--- src/rtl/stepper_step_gen.sv ---
// stepper_step_gen: per-axis step/dir/enable pulse generator driven by move
// commands over a valid/ready handshake. Guarantees a fixed step high time,
// dir-to-step setup after a direction change, and exact rise spacing.
// Optional build macro: STEPGEN_ENDSTOP_EN adds a synchronized endstop input
// that aborts moves heading in ENDSTOP_DIR.
module stepper_step_gen #(
    parameter int unsigned PULSE_W     = 10,
    parameter int unsigned DIR_SETUP   = 25,
    parameter int unsigned STEPS_W     = 24,
    parameter int unsigned PERIOD_W    = 24,
`ifdef STEPGEN_ENDSTOP_EN
    parameter bit          ENDSTOP_DIR = 1'b0,
`endif
    parameter int unsigned POS_W       = 32
) (
    input  logic                clk,
    input  logic                rst,
    input  logic                en_in,
`ifdef STEPGEN_ENDSTOP_EN
    input  logic                endstop,
`endif
    input  logic                cmd_valid,
    output logic                cmd_ready,
    input  logic                cmd_dir,
    input  logic [STEPS_W-1:0]  cmd_steps,
    input  logic [PERIOD_W-1:0] cmd_period,
    output logic                step,
    output logic                dir,
    output logic                enable,
    output logic                busy,
    output logic                done,
    output logic                aborted,
    output logic [POS_W-1:0]    position
);

    localparam int unsigned MIN_P = 2 * PULSE_W;

    typedef enum logic [1:0] {
        S_IDLE,
        S_DIR_SETUP,
        S_PULSE,
        S_WAIT
    } state_t;

    state_t              state;
    logic [STEPS_W-1:0]  steps_left;
    logic [PERIOD_W-1:0] period_q;
    logic [PERIOD_W-1:0] cnt;

    logic                accept_c;
    logic                stop_c;
    logic                es_hit_c;
    logic                es_block_c;
    logic [PERIOD_W-1:0] period_eff_c;
    logic [POS_W-1:0]    pos_step_c;

`ifdef STEPGEN_ENDSTOP_EN
    logic [1:0] es_sync;

    // Two-flop synchronizer for the asynchronous endstop switch
    always_ff @(posedge clk or posedge rst) begin
        if (rst) begin
            es_sync <= 2'b00;
        end else begin
            es_sync <= {es_sync[0], endstop};
        end
    end

    assign es_hit_c   = es_sync[1] & (dir == ENDSTOP_DIR);
    assign es_block_c = es_sync[1] & (cmd_dir == ENDSTOP_DIR);
`else
    assign es_hit_c   = 1'b0;
    assign es_block_c = 1'b0;
`endif

    // Handshake, abort request, clamped period and next position
    assign cmd_ready    = (state == S_IDLE) & en_in & ~rst;
    assign accept_c     = cmd_valid & cmd_ready;
    assign stop_c       = ~en_in | es_hit_c;
    assign period_eff_c = (cmd_period < PERIOD_W'(MIN_P)) ? PERIOD_W'(MIN_P) : cmd_period;
    assign pos_step_c   = dir ? (position + POS_W'(1)) : (position - POS_W'(1));

    // Move sequencer: setup, pulse high time, period wait, completion/abort
    always_ff @(posedge clk or posedge rst) begin
        if (rst) begin
            state      <= S_IDLE;
            step       <= 1'b0;
            dir        <= 1'b0;
            enable     <= 1'b1;
            busy       <= 1'b0;
            done       <= 1'b0;
            aborted    <= 1'b0;
            position   <= '0;
            steps_left <= '0;
            period_q   <= '0;
            cnt        <= '0;
        end else begin
            enable  <= ~en_in;
            done    <= 1'b0;
            aborted <= 1'b0;

            if ((state != S_IDLE) && stop_c) begin
                // Disable or endstop: cut any pulse short and drop the move
                state      <= S_IDLE;
                step       <= 1'b0;
                busy       <= 1'b0;
                aborted    <= 1'b1;
                steps_left <= '0;
                cnt        <= '0;
            end else begin
                case (state)
                    S_IDLE: begin
                        if (accept_c) begin
                            if (cmd_steps == '0) begin
                                done <= 1'b1;
                            end else if (es_block_c) begin
                                aborted <= 1'b1;
                            end else begin
                                busy     <= 1'b1;
                                period_q <= period_eff_c;
                                cnt      <= PERIOD_W'(1);
                                if (cmd_dir != dir) begin
                                    dir        <= cmd_dir;
                                    steps_left <= cmd_steps;
                                    state      <= S_DIR_SETUP;
                                end else begin
                                    step       <= 1'b1;
                                    position   <= pos_step_c;
                                    steps_left <= cmd_steps - STEPS_W'(1);
                                    state      <= S_PULSE;
                                end
                            end
                        end
                    end

                    S_DIR_SETUP: begin
                        if (cnt == PERIOD_W'(DIR_SETUP)) begin
                            step       <= 1'b1;
                            position   <= pos_step_c;
                            steps_left <= steps_left - STEPS_W'(1);
                            cnt        <= PERIOD_W'(1);
                            state      <= S_PULSE;
                        end else begin
                            cnt <= cnt + PERIOD_W'(1);
                        end
                    end

                    S_PULSE: begin
                        if (cnt == PERIOD_W'(PULSE_W)) begin
                            step  <= 1'b0;
                            state <= S_WAIT;
                        end
                        cnt <= cnt + PERIOD_W'(1);
                    end

                    S_WAIT: begin
                        if (cnt == period_q) begin
                            if (steps_left == '0) begin
                                busy  <= 1'b0;
                                done  <= 1'b1;
                                cnt   <= '0;
                                state <= S_IDLE;
                            end else begin
                                step       <= 1'b1;
                                position   <= pos_step_c;
                                steps_left <= steps_left - STEPS_W'(1);
                                cnt        <= PERIOD_W'(1);
                                state      <= S_PULSE;
                            end
                        end else begin
                            cnt <= cnt + PERIOD_W'(1);
                        end
                    end

                    default: begin
                        state <= S_IDLE;
                    end
                endcase
            end
        end
    end

endmodule

--- config.mk ---
export PLATFORM = asap7
export DESIGN_NAME = stepper_step_gen
export DESIGN_NICKNAME = d
export VERILOG_FILES = /design/src/rtl/stepper_step_gen.sv
export SDC_FILE = /design/constraint.sdc
export NUM_CORES = 1
export LEC_CHECK = 0
export BUFFER_PORTS_ARGS = -buffer_cell BUFx3_ASAP7_75t_R
export CORE_MARGIN = 1.5
export CORE_UTILIZATION = 61
export CORNER = TC
export DETAILED_ROUTE_END_ITERATION = 6
export PLACE_DENSITY = 0.87
export SYNTH_ARGS = -nofsm -noshare
export SYNTH_HDL_FRONTEND = slang
export SYNTH_SLANG_ARGS = --single-unit
--- constraint.sdc ---
# times in ps, capacitances in fF
create_clock -name clk -period 776 [get_ports clk]
set_input_delay 77.6 -clock clk [delete_from_list [all_inputs] [get_ports clk]]
set_output_delay 77.6 -clock clk [all_outputs]
set_load 1 [all_outputs]
[After elaboration in Yosys (flattened, before gate mapping)]
Index checks and enable logic that the tools add are counted.
Widths: inputs -> output; s select.
Storage, ports and cells
  bits in registers: 112
  input port bits: 53
  output and inout port bits: 39
Cells by class
  add/sub/neg operators: 5
  $lt $le $gt $ge: 1
  equal/unequal tests: 21
  multiplexer cells: 55
  bitwise gates (word level): 7
  reduce and logical (&&, ||, !) cells: 16
Operator list (number)
  $mux 24: 13
  $mux 32: 7
  $pmux 24 s4: 1
  $pmux 32 s3: 1
  $pmux 24 s3: 1
  $logic_not 24->1: 2
  $sub 24x1->24 const B: 2
  $add 32x1->32 const B: 1
  $sub 32x1->32 const B: 1
  $add 24x1->24 const B: 1
  $eq 24x24->1: 1
  $eq 24x4->1 const B: 1
  $eq 24x5->1 const B: 1
  $lt 24x5->1 const B: 1
  $ne 3x3->1 const B: 7
  $mux 1: 20
  $mux 2: 8
  $reduce_and 5->1: 3
  $ne 2x2->1 const B: 6
  $pmux 2 s4: 1
  $reduce_and 8->1: 1
  $reduce_and 7->1: 1
  $reduce_and 6->1: 1
  $reduce_bool 3->1: 2
  14 further kinds: 21

[Longest topological paths before layout]
Gate-level depths: netlist (run 1).
  depth after elaboration: 7
  gate-level depth with buffers: 15

[Least setup slack after synthesis (run 1)]
Ideal clock, no wire load.
  kind: input port to flip-flop
  start point: in rst
  end point: reg cnt[23]
  arrival time: 708.7 ps
  slack: 48.6 ps
  stages: 8
  path buffers: 0
  cells stage by stage: INVx1 AND4x1 OAI21x1 AO21x2 OR3x2 OR3x1 XNOR2x2 AND2x2
Between the ends
  cells in the longest elaborated chain, start to end: 5
RTL lines
  start, declared: line 17  | input logic rst,
  $not 1->1: line 77  | assign cmd_ready = (state == S_IDLE) & en_in & ~rst;
  $and 1x1->1: line 77
  $and 1x1->1: line 78  | assign accept_c = cmd_valid & cmd_ready;
  $ne 3x2->1 (no line)
  $reduce_and 2->1 (no line)
  end signal, assigned: line 144  | cnt <= cnt + PERIOD_W'(1);
  end signal, assigned: line 153  | cnt <= cnt + PERIOD_W'(1);
  end signal, assigned: line 171  | cnt <= cnt + PERIOD_W'(1);
  end, declared: line 48  | logic [PERIOD_W-1:0] cnt;
Every way passes these cells.
A chain may end at the register's enable or synchronous reset.

[Worst setup path in the final report (run 1)]
  start point: reg state[0]
  end point: reg position[28]
Between the ends
  cells in the longest elaborated chain, start to end: 6
RTL lines
  start, declared: line 45  | state_t state;
  start signal, assigned: line 86  | state <= S_IDLE;
  start signal, assigned: line 104  | state <= S_IDLE;
  start signal, assigned: line 125  | state <= S_DIR_SETUP;
  $logic_not 2->1: line 77, 111
  $and 1x1->1 (2 in a row): line 77
  $and 1x1->1: line 78
  $ne 2x2->1 (no line)
  $reduce_and 8->1 (no line)
  end signal, assigned: line 128  | position <= pos_step_c;
  end signal, assigned: line 139  | position <= pos_step_c;
  end signal, assigned: line 165  | position <= pos_step_c;
  end, declared: line 33  | output logic [POS_W-1:0] position
Several ways; a longest one is shown, not always the timed one.

==> results.json, run 1 <==
{
  "cts_resized": 0,
  "skew_ps": 7.41,
  "critical_path.max_fanout": 34,
  "grt.overflow.total": 0,
  "cts_setup_buffers": 0,
  "total_power_mw": 1.01,
  "grt_max_degree": 71,
  "grt.total_usage": 0.0976,
  "io_pins": 92,
  "yosys_warnings": 1,
  "setup_violations": 0,
  "critPathArrivalTime_ps": 568,
  "via_per_inst": 7.71,
  "postSynthCellCount": 922,
  "tns_ps": 0,
  "dpl.hpwl_um": 1820,
  "tightest_slew_ps": 217,
  "clockBufferDepth": 2,
  "die_h_um": 17.3,
  "first_pass_iters": 4,
  "finalWirelength_um": 2460,
  "rr_startpoint": "state[0]$_DFFE_PP0P_",
  "initial_utilization": 0.623,
  "synth-seq-area-share": 0.340,
  "wl_m3_um": 1220,
  "wl_m4_um": 306,
  "cts_buffers": 9,
  "synth_largest_area_cell": "DFFASRHQNx1",
  "slew_headroom": 0.322,
  "syn_area_um2": 125,
  "crit_path_max_incr_delay_ps": 107,
  "grt_pass1_vias": 8024,
  "pwr_density_cell_nw_per_um2": 7320,
  "coreArea_um2": 200,
  "mostFrequentLayoutCells": "DFFASRHQNx1, TIEHIx1, BUFx3, INVx1, OA21x2",
  "synth.top_cell.area_share": 0.340,
  "cp.required_ps": 826,
  "drc": 0,
  "synthToLayoutAreaGrowth_pct": 10.3,
  "reg2reg_depth": 6,
  "period_minus_slack_ps": 518,
  "holdPathStages": 2,
  "cts.clk_slew.worst_paths_ps": 36,
  "fp.dieArea_um2": 299,
  "die_w_um": 17.3,
  "clk_latency_ps": 71,
  "async_flop_share": 1.00,
  "htreeDepth": 3,
  "routed.top_layer": "M6",
  "hold_buffers": 0,
  "row_count": 52,
  "avgSynthCellArea_um2": 0.135,
  "finalMaxSlewViolations": 0,
  "crit_type": "reg -> reg",
  "nFillCells": 1062,
  "cp-end-kind": "flop",
  "m2_length_um": 877,
  "drive_above_1_share": 0.306,
  "worst_hold_path_type": "in -> reg",
  "crit_chain": "INVx1 > NAND2x1 > OAI21x1 > AND4x2 > OA211x2 > XNOR2x1",
  "routabilityCongestion": 0.578,
  "whs_ps": 21.9,
  "crit_path_start_kind": "flop",
  "grt_pass1_wl_um": 3940,
  "rsz0062_at_grt": "false",
  "ys_types": 45,
  "nets": 1130,
  "irDropWorstVdd_mv": 3.24,
  "cts_tree": "built",
  "leakagePower_nw": 99.4,
  "status": "finished, final reports clean",
  "clock-root-buffer": "BUFx4",
  "fmax_mhz": 1930,
  "finalHoldViolCount": 0,
  "drtIter0Drc": 375,
  "portBuffers": 91,
  "via_count": 9140,
  "hold_start": "cmd_period[17]",
  "cts_sinks": 112,
  "ys_ff_latch": 112,
  "synth_flop_cell": "DFFASRHQNx1",
  "antennaDiodeCount": 0,
  "period_share": 0.668,
  "wire_per_inst_um": 2.08,
  "netlist_top_cells_area": "DFFASRHQNx1, OA21x2, XOR2x2, XNOR2x1, XNOR2x2",
  "crit_path_start": "state[0]$_DFFE_PP0P_",
  "ant_nets": 0,
  "maxCapViolCount": 0,
  "critPathSlowestCell": "NAND2x1"
}
-- power by group --
group / leakage (nW) / internal, mW / switching, mW
Clock: 1.97 / 0.0305 / 0.0593
Sequential: 19.3 / 0.242 / 0.114
Combinational: 78.1 / 0.282 / 0.279
-- cell type report --
class,instances,area [um2],share of cell area
tie,112,4.90,0.0356
clock inverter,5,0.700,0.00509
clock buffer,11,1.17,0.00848
multi-input combinational,656,73.0,0.531
tap,104,3.03,0.0220
sequential,112,42.5,0.309
timing repair buffer,95,8.31,0.0604
inverter,90,3.98,0.0289
-- kinds of logic after synthesis --
family,after synthesis,synth area share
AND/OR/NAND/NOR,336,0.259
AO/OA/AOI/OAI,225,0.200
buffers and inverters,153,0.0740
flip-flops,112,0.340
XOR/XNOR,94,0.124
adder cells (fa/ha/maj),1,0.00164
other,1,0.000351
-- sequential cells by signal, summed over array words and instances (netlist names), 2 cells and up --
| signal | count |
|---|---|
| position | 32 |
| cnt | 24 |
| period_q | 24 |
| steps_left | 24 |
| state | 2 |
-- cells in the mapped netlist, types with 2 or more instances --
cell           n
AO21x1        51
NAND3x1        2
AND5x1        13
DFFASRHQNx1  112
NAND2x1       50
BUFx2         51
AND3x1        52
OA22x2         2
OAI22x1       16
OR2x2         22
AOI22x1        6
XOR2x2        37
OR4x1         26
XNOR2x1       28
AND4x1        39
OAI21x1       31
NOR2x1        26
AOI21x1       22
BUFx6f         6
OA211x2       11
AO32x1         6
OR5x1         26
NOR3x1         4
OA21x2        68
OR3x1         32
BUFx3          5
AO221x1        5
INVx1         90
AO31x2         2
XNOR2x2       29
AND2x2        38
-- metrics by stage --
step                worst slack (ps)  std cells  cell area, um2  utilization
floorplan                       48.6       1033             130            -
global route                     244       1185             138        0.687
CTS                              267       1185             138        0.687
detailed placement               258       1169             136        0.678
global placement                 261       1169             136        0.678
finish                           258       1185             138        0.687
-- worst paths after layout --
| check | endpoint | slack, ps |
|---|---|---|
| worst max-delay path | position[28]$_DFFE_PP0P_ | 258 |
| worst min-delay path | period_q[17]$_DFFE_PP0P_ | 22 |
| worst max register to register | position[28]$_DFFE_PP0P_ | 258 |
| worst min register to register | position[31]$_DFFE_PP0P_ | 58 |
| max in group asynchronous | enable$_DFF_PP1_ | 543 |
| min in group asynchronous | done$_DFF_PP0_ | 29 |
-- critical path, delay by kind of cell, from the launching register on --
family	cells	cell delay, ps
and+or+nand+nor	2	164
buffers and inverters	1	103
DFF	1	101
AOI/OAI and AO/OA	2	97
xor gates and xnor gates	1	13
-- metal layers --
layer / GRT usage / up-vias
M1: - / 3401
M5: 0.0173 / 2
M2: 0.233 / 4981
M3: 0.197 / 705
M6: 0 / 0
M4: 0.0275 / 51
M7: 0 / -
No activity file was read; power rests on OpenSTA's default activity.
==> run 2: changes to the inputs <==
Settings changed: CORE_UTILIZATION 61 to 55, PLACE_DENSITY 0.87 to 0.83.
Clock period 776 ps to 420 ps, I/O delays scaled along.
==> results.json, run 2 (same netlist as run 1, synthesis figures left out) <==
{
  "status": "finished, final reports clean",
  "critPathArrivalTime_ps": 462,
  "via_per_inst": 7.53,
  "grt_pass1_vias": 8542,
  "setup_violations": 0,
  "row_count": 55,
  "cts.clk_slew.worst_paths_ps": 33,
  "cp-end-kind": "flop",
  "total_power_mw": 1.97,
  "wire_per_inst_um": 2.03,
  "cts_tree": "built",
  "tns_ps": 0,
  "cts_sinks": 112,
  "pwr_density_cell_nw_per_um2": 13700,
  "grt.overflow.total": 0,
  "finalWirelength_um": 2560,
  "mostFrequentLayoutCells": "BUFx3, DFFASRHQNx1, TIEHIx1, INVx1, OA21x2",
  "dpl.hpwl_um": 1920,
  "clockBufferDepth": 2,
  "fp.dieArea_um2": 326,
  "holdPathStages": 4,
  "finalHoldViolCount": 0,
  "p_sw_uw": 862,
  "p_sw_frac": 0.438,
  "worst_hold_path_type": "in -> reg",
  "synthToLayoutAreaGrowth_pct": 15.5,
  "drtIter0Drc": 260,
  "ant_nets": 0,
  "tightest_slew_ps": 197,
  "die_w_um": 18.1,
  "post-route-util": 0.646,
  "grt.total_usage": 0.0957,
  "coreArea_um2": 223,
  "drive_above_1_share": 0.349,
  "intPower_mw": 1.11,
  "io_pins": 92,
  "p_comb_frac": 0.605,
  "slew_headroom": 0.385,
  "clock-root-buffer": "BUFx4",
  "die_h_um": 18.1,
  "largest_register": "position",
  "reg2reg_depth": 9,
  "pwr-share-seq": 0.307,
  "leakagePower_nw": 109,
  "antennaDiodeCount": 0,
  "finalMaxSlewViolations": 0,
  "clk_latency_ps": 71,
  "htreeDepth": 3,
  "skew_ps": 7.15,
  "grt_pass1_wl_um": 4160,
  "portBuffers": 91,
  "whs_ps": 4.21,
  "nets": 1200,
  "min_to": "period_q[2]$_DFFE_PP0P_",
  "pwr-share-clk": 0.088,
  "crit_path_start_kind": "flop",
  "fmax_mhz": 2440,
  "period_share": 0.975,
  "cts_buffers": 9,
  "rr_startpoint": "cnt[14]$_DFFE_PP0P_",
  "routabilityCongestion": 0.577,
  "reg2reg_slack_ps": 10,
  "cp.required_ps": 472,
  "hold_start": "cmd_period[2]",
  "crit_path_max_incr_delay_ps": 78,
  "maxCapViolCount": 0,
  "initial_utilization": 0.560,
  "via_count": 9497,
  "period_minus_slack_ps": 410,
  "instances_no_fill": 1261,
  "rsz0062_at_grt": "false",
  "critical_path.max_fanout": 20,
  "r2r_end": "steps_left[7]$_DFFE_PP0P_",
  "crit_chain": "XOR2x2 > OR4x1 > OR5x1 > OR3x1 > AO32x2 > NOR3x2 > BUFx6f > OA211x2 > AO21x1",
  "crit_type": "reg -> reg",
  "critPathSlowestCell": "DFFASRHQNx1",
  "final_common_cell": "BUFx3",
  "first_pass_iters": 4,
  "grt_max_degree": 58,
  "largest_register_ffs": 32,
  "drc": 0,
  "irDropWorstVdd_mv": 4.40,
  "dpl.cell_count": 1223
}
-- run 2: cell count changes in the layout (fill, tap and decap cells not counted), moves of 2 or more --
cell	change
INVx4	+2
BUFx3	+42
BUFx6f	+6
AND2x4	+2
AND2x2	-2
BUFx2	+20
BUFx10	+2
-- run 2: worst max path at each step --
stage	depth (start not counted)	end	start	slack [ps]
3_3_place_gp	9	steps_left[7]$_DFFE_PP0P_	cnt[20]$_DFFE_PP0P_	22
5_1_grt	9	steps_left[7]$_DFFE_PP0P_	cnt[14]$_DFFE_PP0P_	6
2_1_floorplan	15	position[30]$_DFFE_PP0P_	dir$_DFFE_PP0P_	-50
4_1_cts	9	steps_left[7]$_DFFE_PP0P_	cnt[20]$_DFFE_PP0P_	13
3_5_place_dp	9	steps_left[7]$_DFFE_PP0P_	cnt[20]$_DFFE_PP0P_	18
6_report	9	steps_left[7]$_DFFE_PP0P_	cnt[14]$_DFFE_PP0P_	10
-- run 2: routing by layer --
layer | wire [um] | track usage | part of all wire
M2 | 906 | 0.229 | 0.35
M3 | 1320 | 0.197 | 0.51
M4 | 274 | 0.0209 | 0.11
M5 | 61 | 0.0192 | 0.024
M6 | 0 | 0 | 0
M7 | 0 | 0 | 0
-- run 2: through the flow --
step / instance area [um2] / setup WS (ps)
2_1_floorplan: 130 / -50.1
3_3_place_gp: 141 / 21.9
3_5_place_dp: 141 / 17.8
4_1_cts: 144 / 12.9
5_1_grt: 144 / 6.12
6_report: 144 / 10.4
-- run 2: final cells by class --
class,instances,area [um2]
fillers,1172,78.8
multi-input cells,656,73.1
flip-flops and latches,112,42.5
repair buffers,165,14.6
tie cells,112,4.90
inverters,90,4.01
well taps,110,3.21
clock buffers,11,1.30
clock inverters,5,0.467
-- run 2: worst max-delay path, delay by kind of cell, from the launching register on --
| kind | cells | cell delay, ps |
|---|---|---|
| flops | 1 | 78 |
| simple gates | 4 | 143 |
| xor+xnor | 1 | 36 |
| buf+inv | 1 | 34 |
| compound gates | 3 | 96 |
-- run 2: power by group through the flow --
stage	logic, mW	clock network [mW]	registers, mW
6_report	1.19	0.173	0.605
5_1_grt	1.25	0.183	0.614
4_1_cts	1.19	0.175	0.603
3_5_place_dp	1.18	0	0.613
3_3_place_gp	1.17	0	0.611
2_1_floorplan	1.07	0	0.546
-- run 2: repair_timing --
item,4_1_cts,5_1_grt
hold buffers,21,0
setup buffers,0,1
endpoints found under the setup margin,0,1
resized for setup,0,0
endpoints found under the hold margin,22,0
==> run 3: changes to the inputs <==
Settings changed: PLACE_DENSITY 0.83 to 0.79.
==> results.json, run 3 (same netlist as run 1, synthesis figures left out) <==
{
  "largest_register": "position",
  "pwr_density_cell_nw_per_um2": 13500,
  "crit_type": "reg -> reg",
  "status": "finished, final reports clean",
  "tightest_slew_ps": 206,
  "grt_pass1_wl_um": 4120,
  "grt_pass1_vias": 8394,
  "drtIter0Drc": 258,
  "worstPathBufferInverterCount": 1,
  "io_pins": 92,
  "pwr-share-clk": 0.087,
  "wire_per_inst_um": 2.03,
  "worst_hold_path_type": "in -> reg",
  "wl_m4_um": 245,
  "drive_above_1_share": 0.344,
  "cp_top_family": "simple AND/OR/NAND/NOR gates",
  "instances_no_fill": 1252,
  "critPathArrivalTime_ps": 461,
  "irDropWorstVdd_mv": 5.93,
  "finalMaxSlewViolations": 0,
  "cts.clk_slew.worst_paths_ps": 34,
  "setup_violations": 0,
  "coreArea_um2": 223,
  "skew_ps": 5.72,
  "wl_m3_um": 1290,
  "dpl.cell_count": 1213,
  "routabilityCongestion": 0.570,
  "p_comb_frac": 0.604,
  "row_count": 55,
  "critPathSlowestCell": "DFFASRHQNx1",
  "p_sw_uw": 854,
  "clk_latency_ps": 70,
  "finalHoldViolCount": 0,
  "drc": 0,
  "dpl.hpwl_um": 1900,
  "grt.total_usage": 0.0944,
  "initial_utilization": 0.560,
  "largest_register_ffs": 32,
  "crit_chain": "XOR2x2 > OR4x1 > OR5x1 > OR3x1 > AO32x2 > NOR3x2 > BUFx10 > OA211x2 > AO21x1",
  "synthToLayoutAreaGrowth_pct": 14.8,
  "multi_input_area_um2": 73.1,
  "p_sw_frac": 0.440,
  "period_share": 0.971,
  "cp-end-kind": "flop",
  "place_area_um2": 140,
  "leakagePower_nw": 108,
  "final_area_um2": 143,
  "fmax_mhz": 2450,
  "rsz0062_at_grt": "false",
  "register_area_um2": 42.5,
  "via_count": 9253,
  "maxCapViolCount": 0,
  "m2_length_um": 945,
  "die_h_um": 18.1,
  "nFillCells": 1257,
  "period_minus_slack_ps": 408,
  "mostFrequentLayoutCells": "BUFx3, DFFASRHQNx1, TIEHIx1, INVx1, OA21x2",
  "critical_path.max_fanout": 30,
  "die_w_um": 18.1,
  "antennaDiodeCount": 0,
  "htreeDepth": 3,
  "clockBufferDepth": 2,
  "grt.overflow.total": 0,
  "via_per_inst": 7.39,
  "slew_headroom": 0.356,
  "fp.dieArea_um2": 326,
  "nets": 1191,
  "ant_nets": 0,
  "crit_path_max_incr_delay_ps": 76,
  "intPower_mw": 1.08,
  "portBuffers": 91,
  "pwr-share-seq": 0.309,
  "finalWirelength_um": 2540,
  "final_common_cell": "BUFx3",
  "cts_sinks": 112,
  "first_pass_iters": 4,
  "clock-root-buffer": "BUFx4",
  "cts_buffers": 9,
  "crit_path_start_kind": "flop",
  "cts_tree": "built",
  "grt_max_degree": 70,
  "cp.required_ps": 473
}
[run 3: worst min-delay path, cell delays in order]
cell and delay [ps]:
BUFx3 16, OR2x2 22, OA21x2 16
[run 3: cell type report]
type / count / area share
Timing Repair Buffer: 156 / 0.0964
Sequential cell: 112 / 0.296
Inverter: 90 / 0.0280
Tie cell: 112 / 0.0342
Tap cell: 110 / 0.0224
Clock buffer: 11 / 0.00835
Clock inverter: 5 / 0.00336
Multi-Input combinational cell: 656 / 0.511
[run 3: layer usage]
layer | GRT usage | vias up | share of wire
M1 | - | 3525 | -
M2 | 0.230 | 5088 | 0.37
M3 | 0.193 | 570 | 0.51
M4 | 0.0156 | 70 | 0.096
M5 | 0.0205 | 0 | 0.023
M6 | 0 | 0 | 0
M7 | 0 | - | 0
[run 3: what timing repair did]
| item | CTS | global route |
|---|---|---|
| gates resized for setup | 0 | 1 |
| setup buffers | 0 | 2 |
| hold buffers | 21 | 0 |
| endpoints found under the hold margin | 22 | 0 |
| endpoints found under the setup margin | 0 | 1 |
[run 3: path summary, 6_finish.rpt]
path	start	to	slack, ps	cells past startpoint
max in group asynchronous	rst	cnt[0]$_DFFE_PP0P_	219	4
min	cmd_dir	dir$_DFFE_PP0P_	6	3
max reg2reg	cnt[14]$_DFFE_PP0P_	steps_left[7]$_DFFE_PP0P_	12	9
min reg2reg	busy$_DFFE_PP0P_	busy$_DFFE_PP0P_	56	1
max	cnt[14]$_DFFE_PP0P_	steps_left[7]$_DFFE_PP0P_	12	9
min in group asynchronous	rst	steps_left[21]$_DFFE_PP0P_	22	3
[run 3: per-stage QoR]
step | power (mW) | TNS, ps | utilization | setup slack, ps | hold slack [ps]
floorplan | 1.62 | -240 | - | -50.1 | 52.7
global placement | 1.76 | 0 | 0.627 | 17.7 | 57.1
detailed placement | 1.77 | 0 | 0.627 | 14.3 | 57.6
CTS | 1.94 | 0 | 0.641 | 9.74 | 3.43
global route | 2.02 | 0 | 0.642 | 7.00 | 1.85
finish | 1.94 | 0 | 0.642 | 12.0 | 5.79
[run 3: power by group through the flow]
stage	sequential [mW]	clock [mW]	combinational, mW
2_1_floorplan	0.546	0	1.07
3_3_place_gp	0.606	0	1.15
3_5_place_dp	0.608	0	1.16
4_1_cts	0.598	0.171	1.17
5_1_grt	0.609	0.180	1.23
6_report	0.598	0.169	1.17
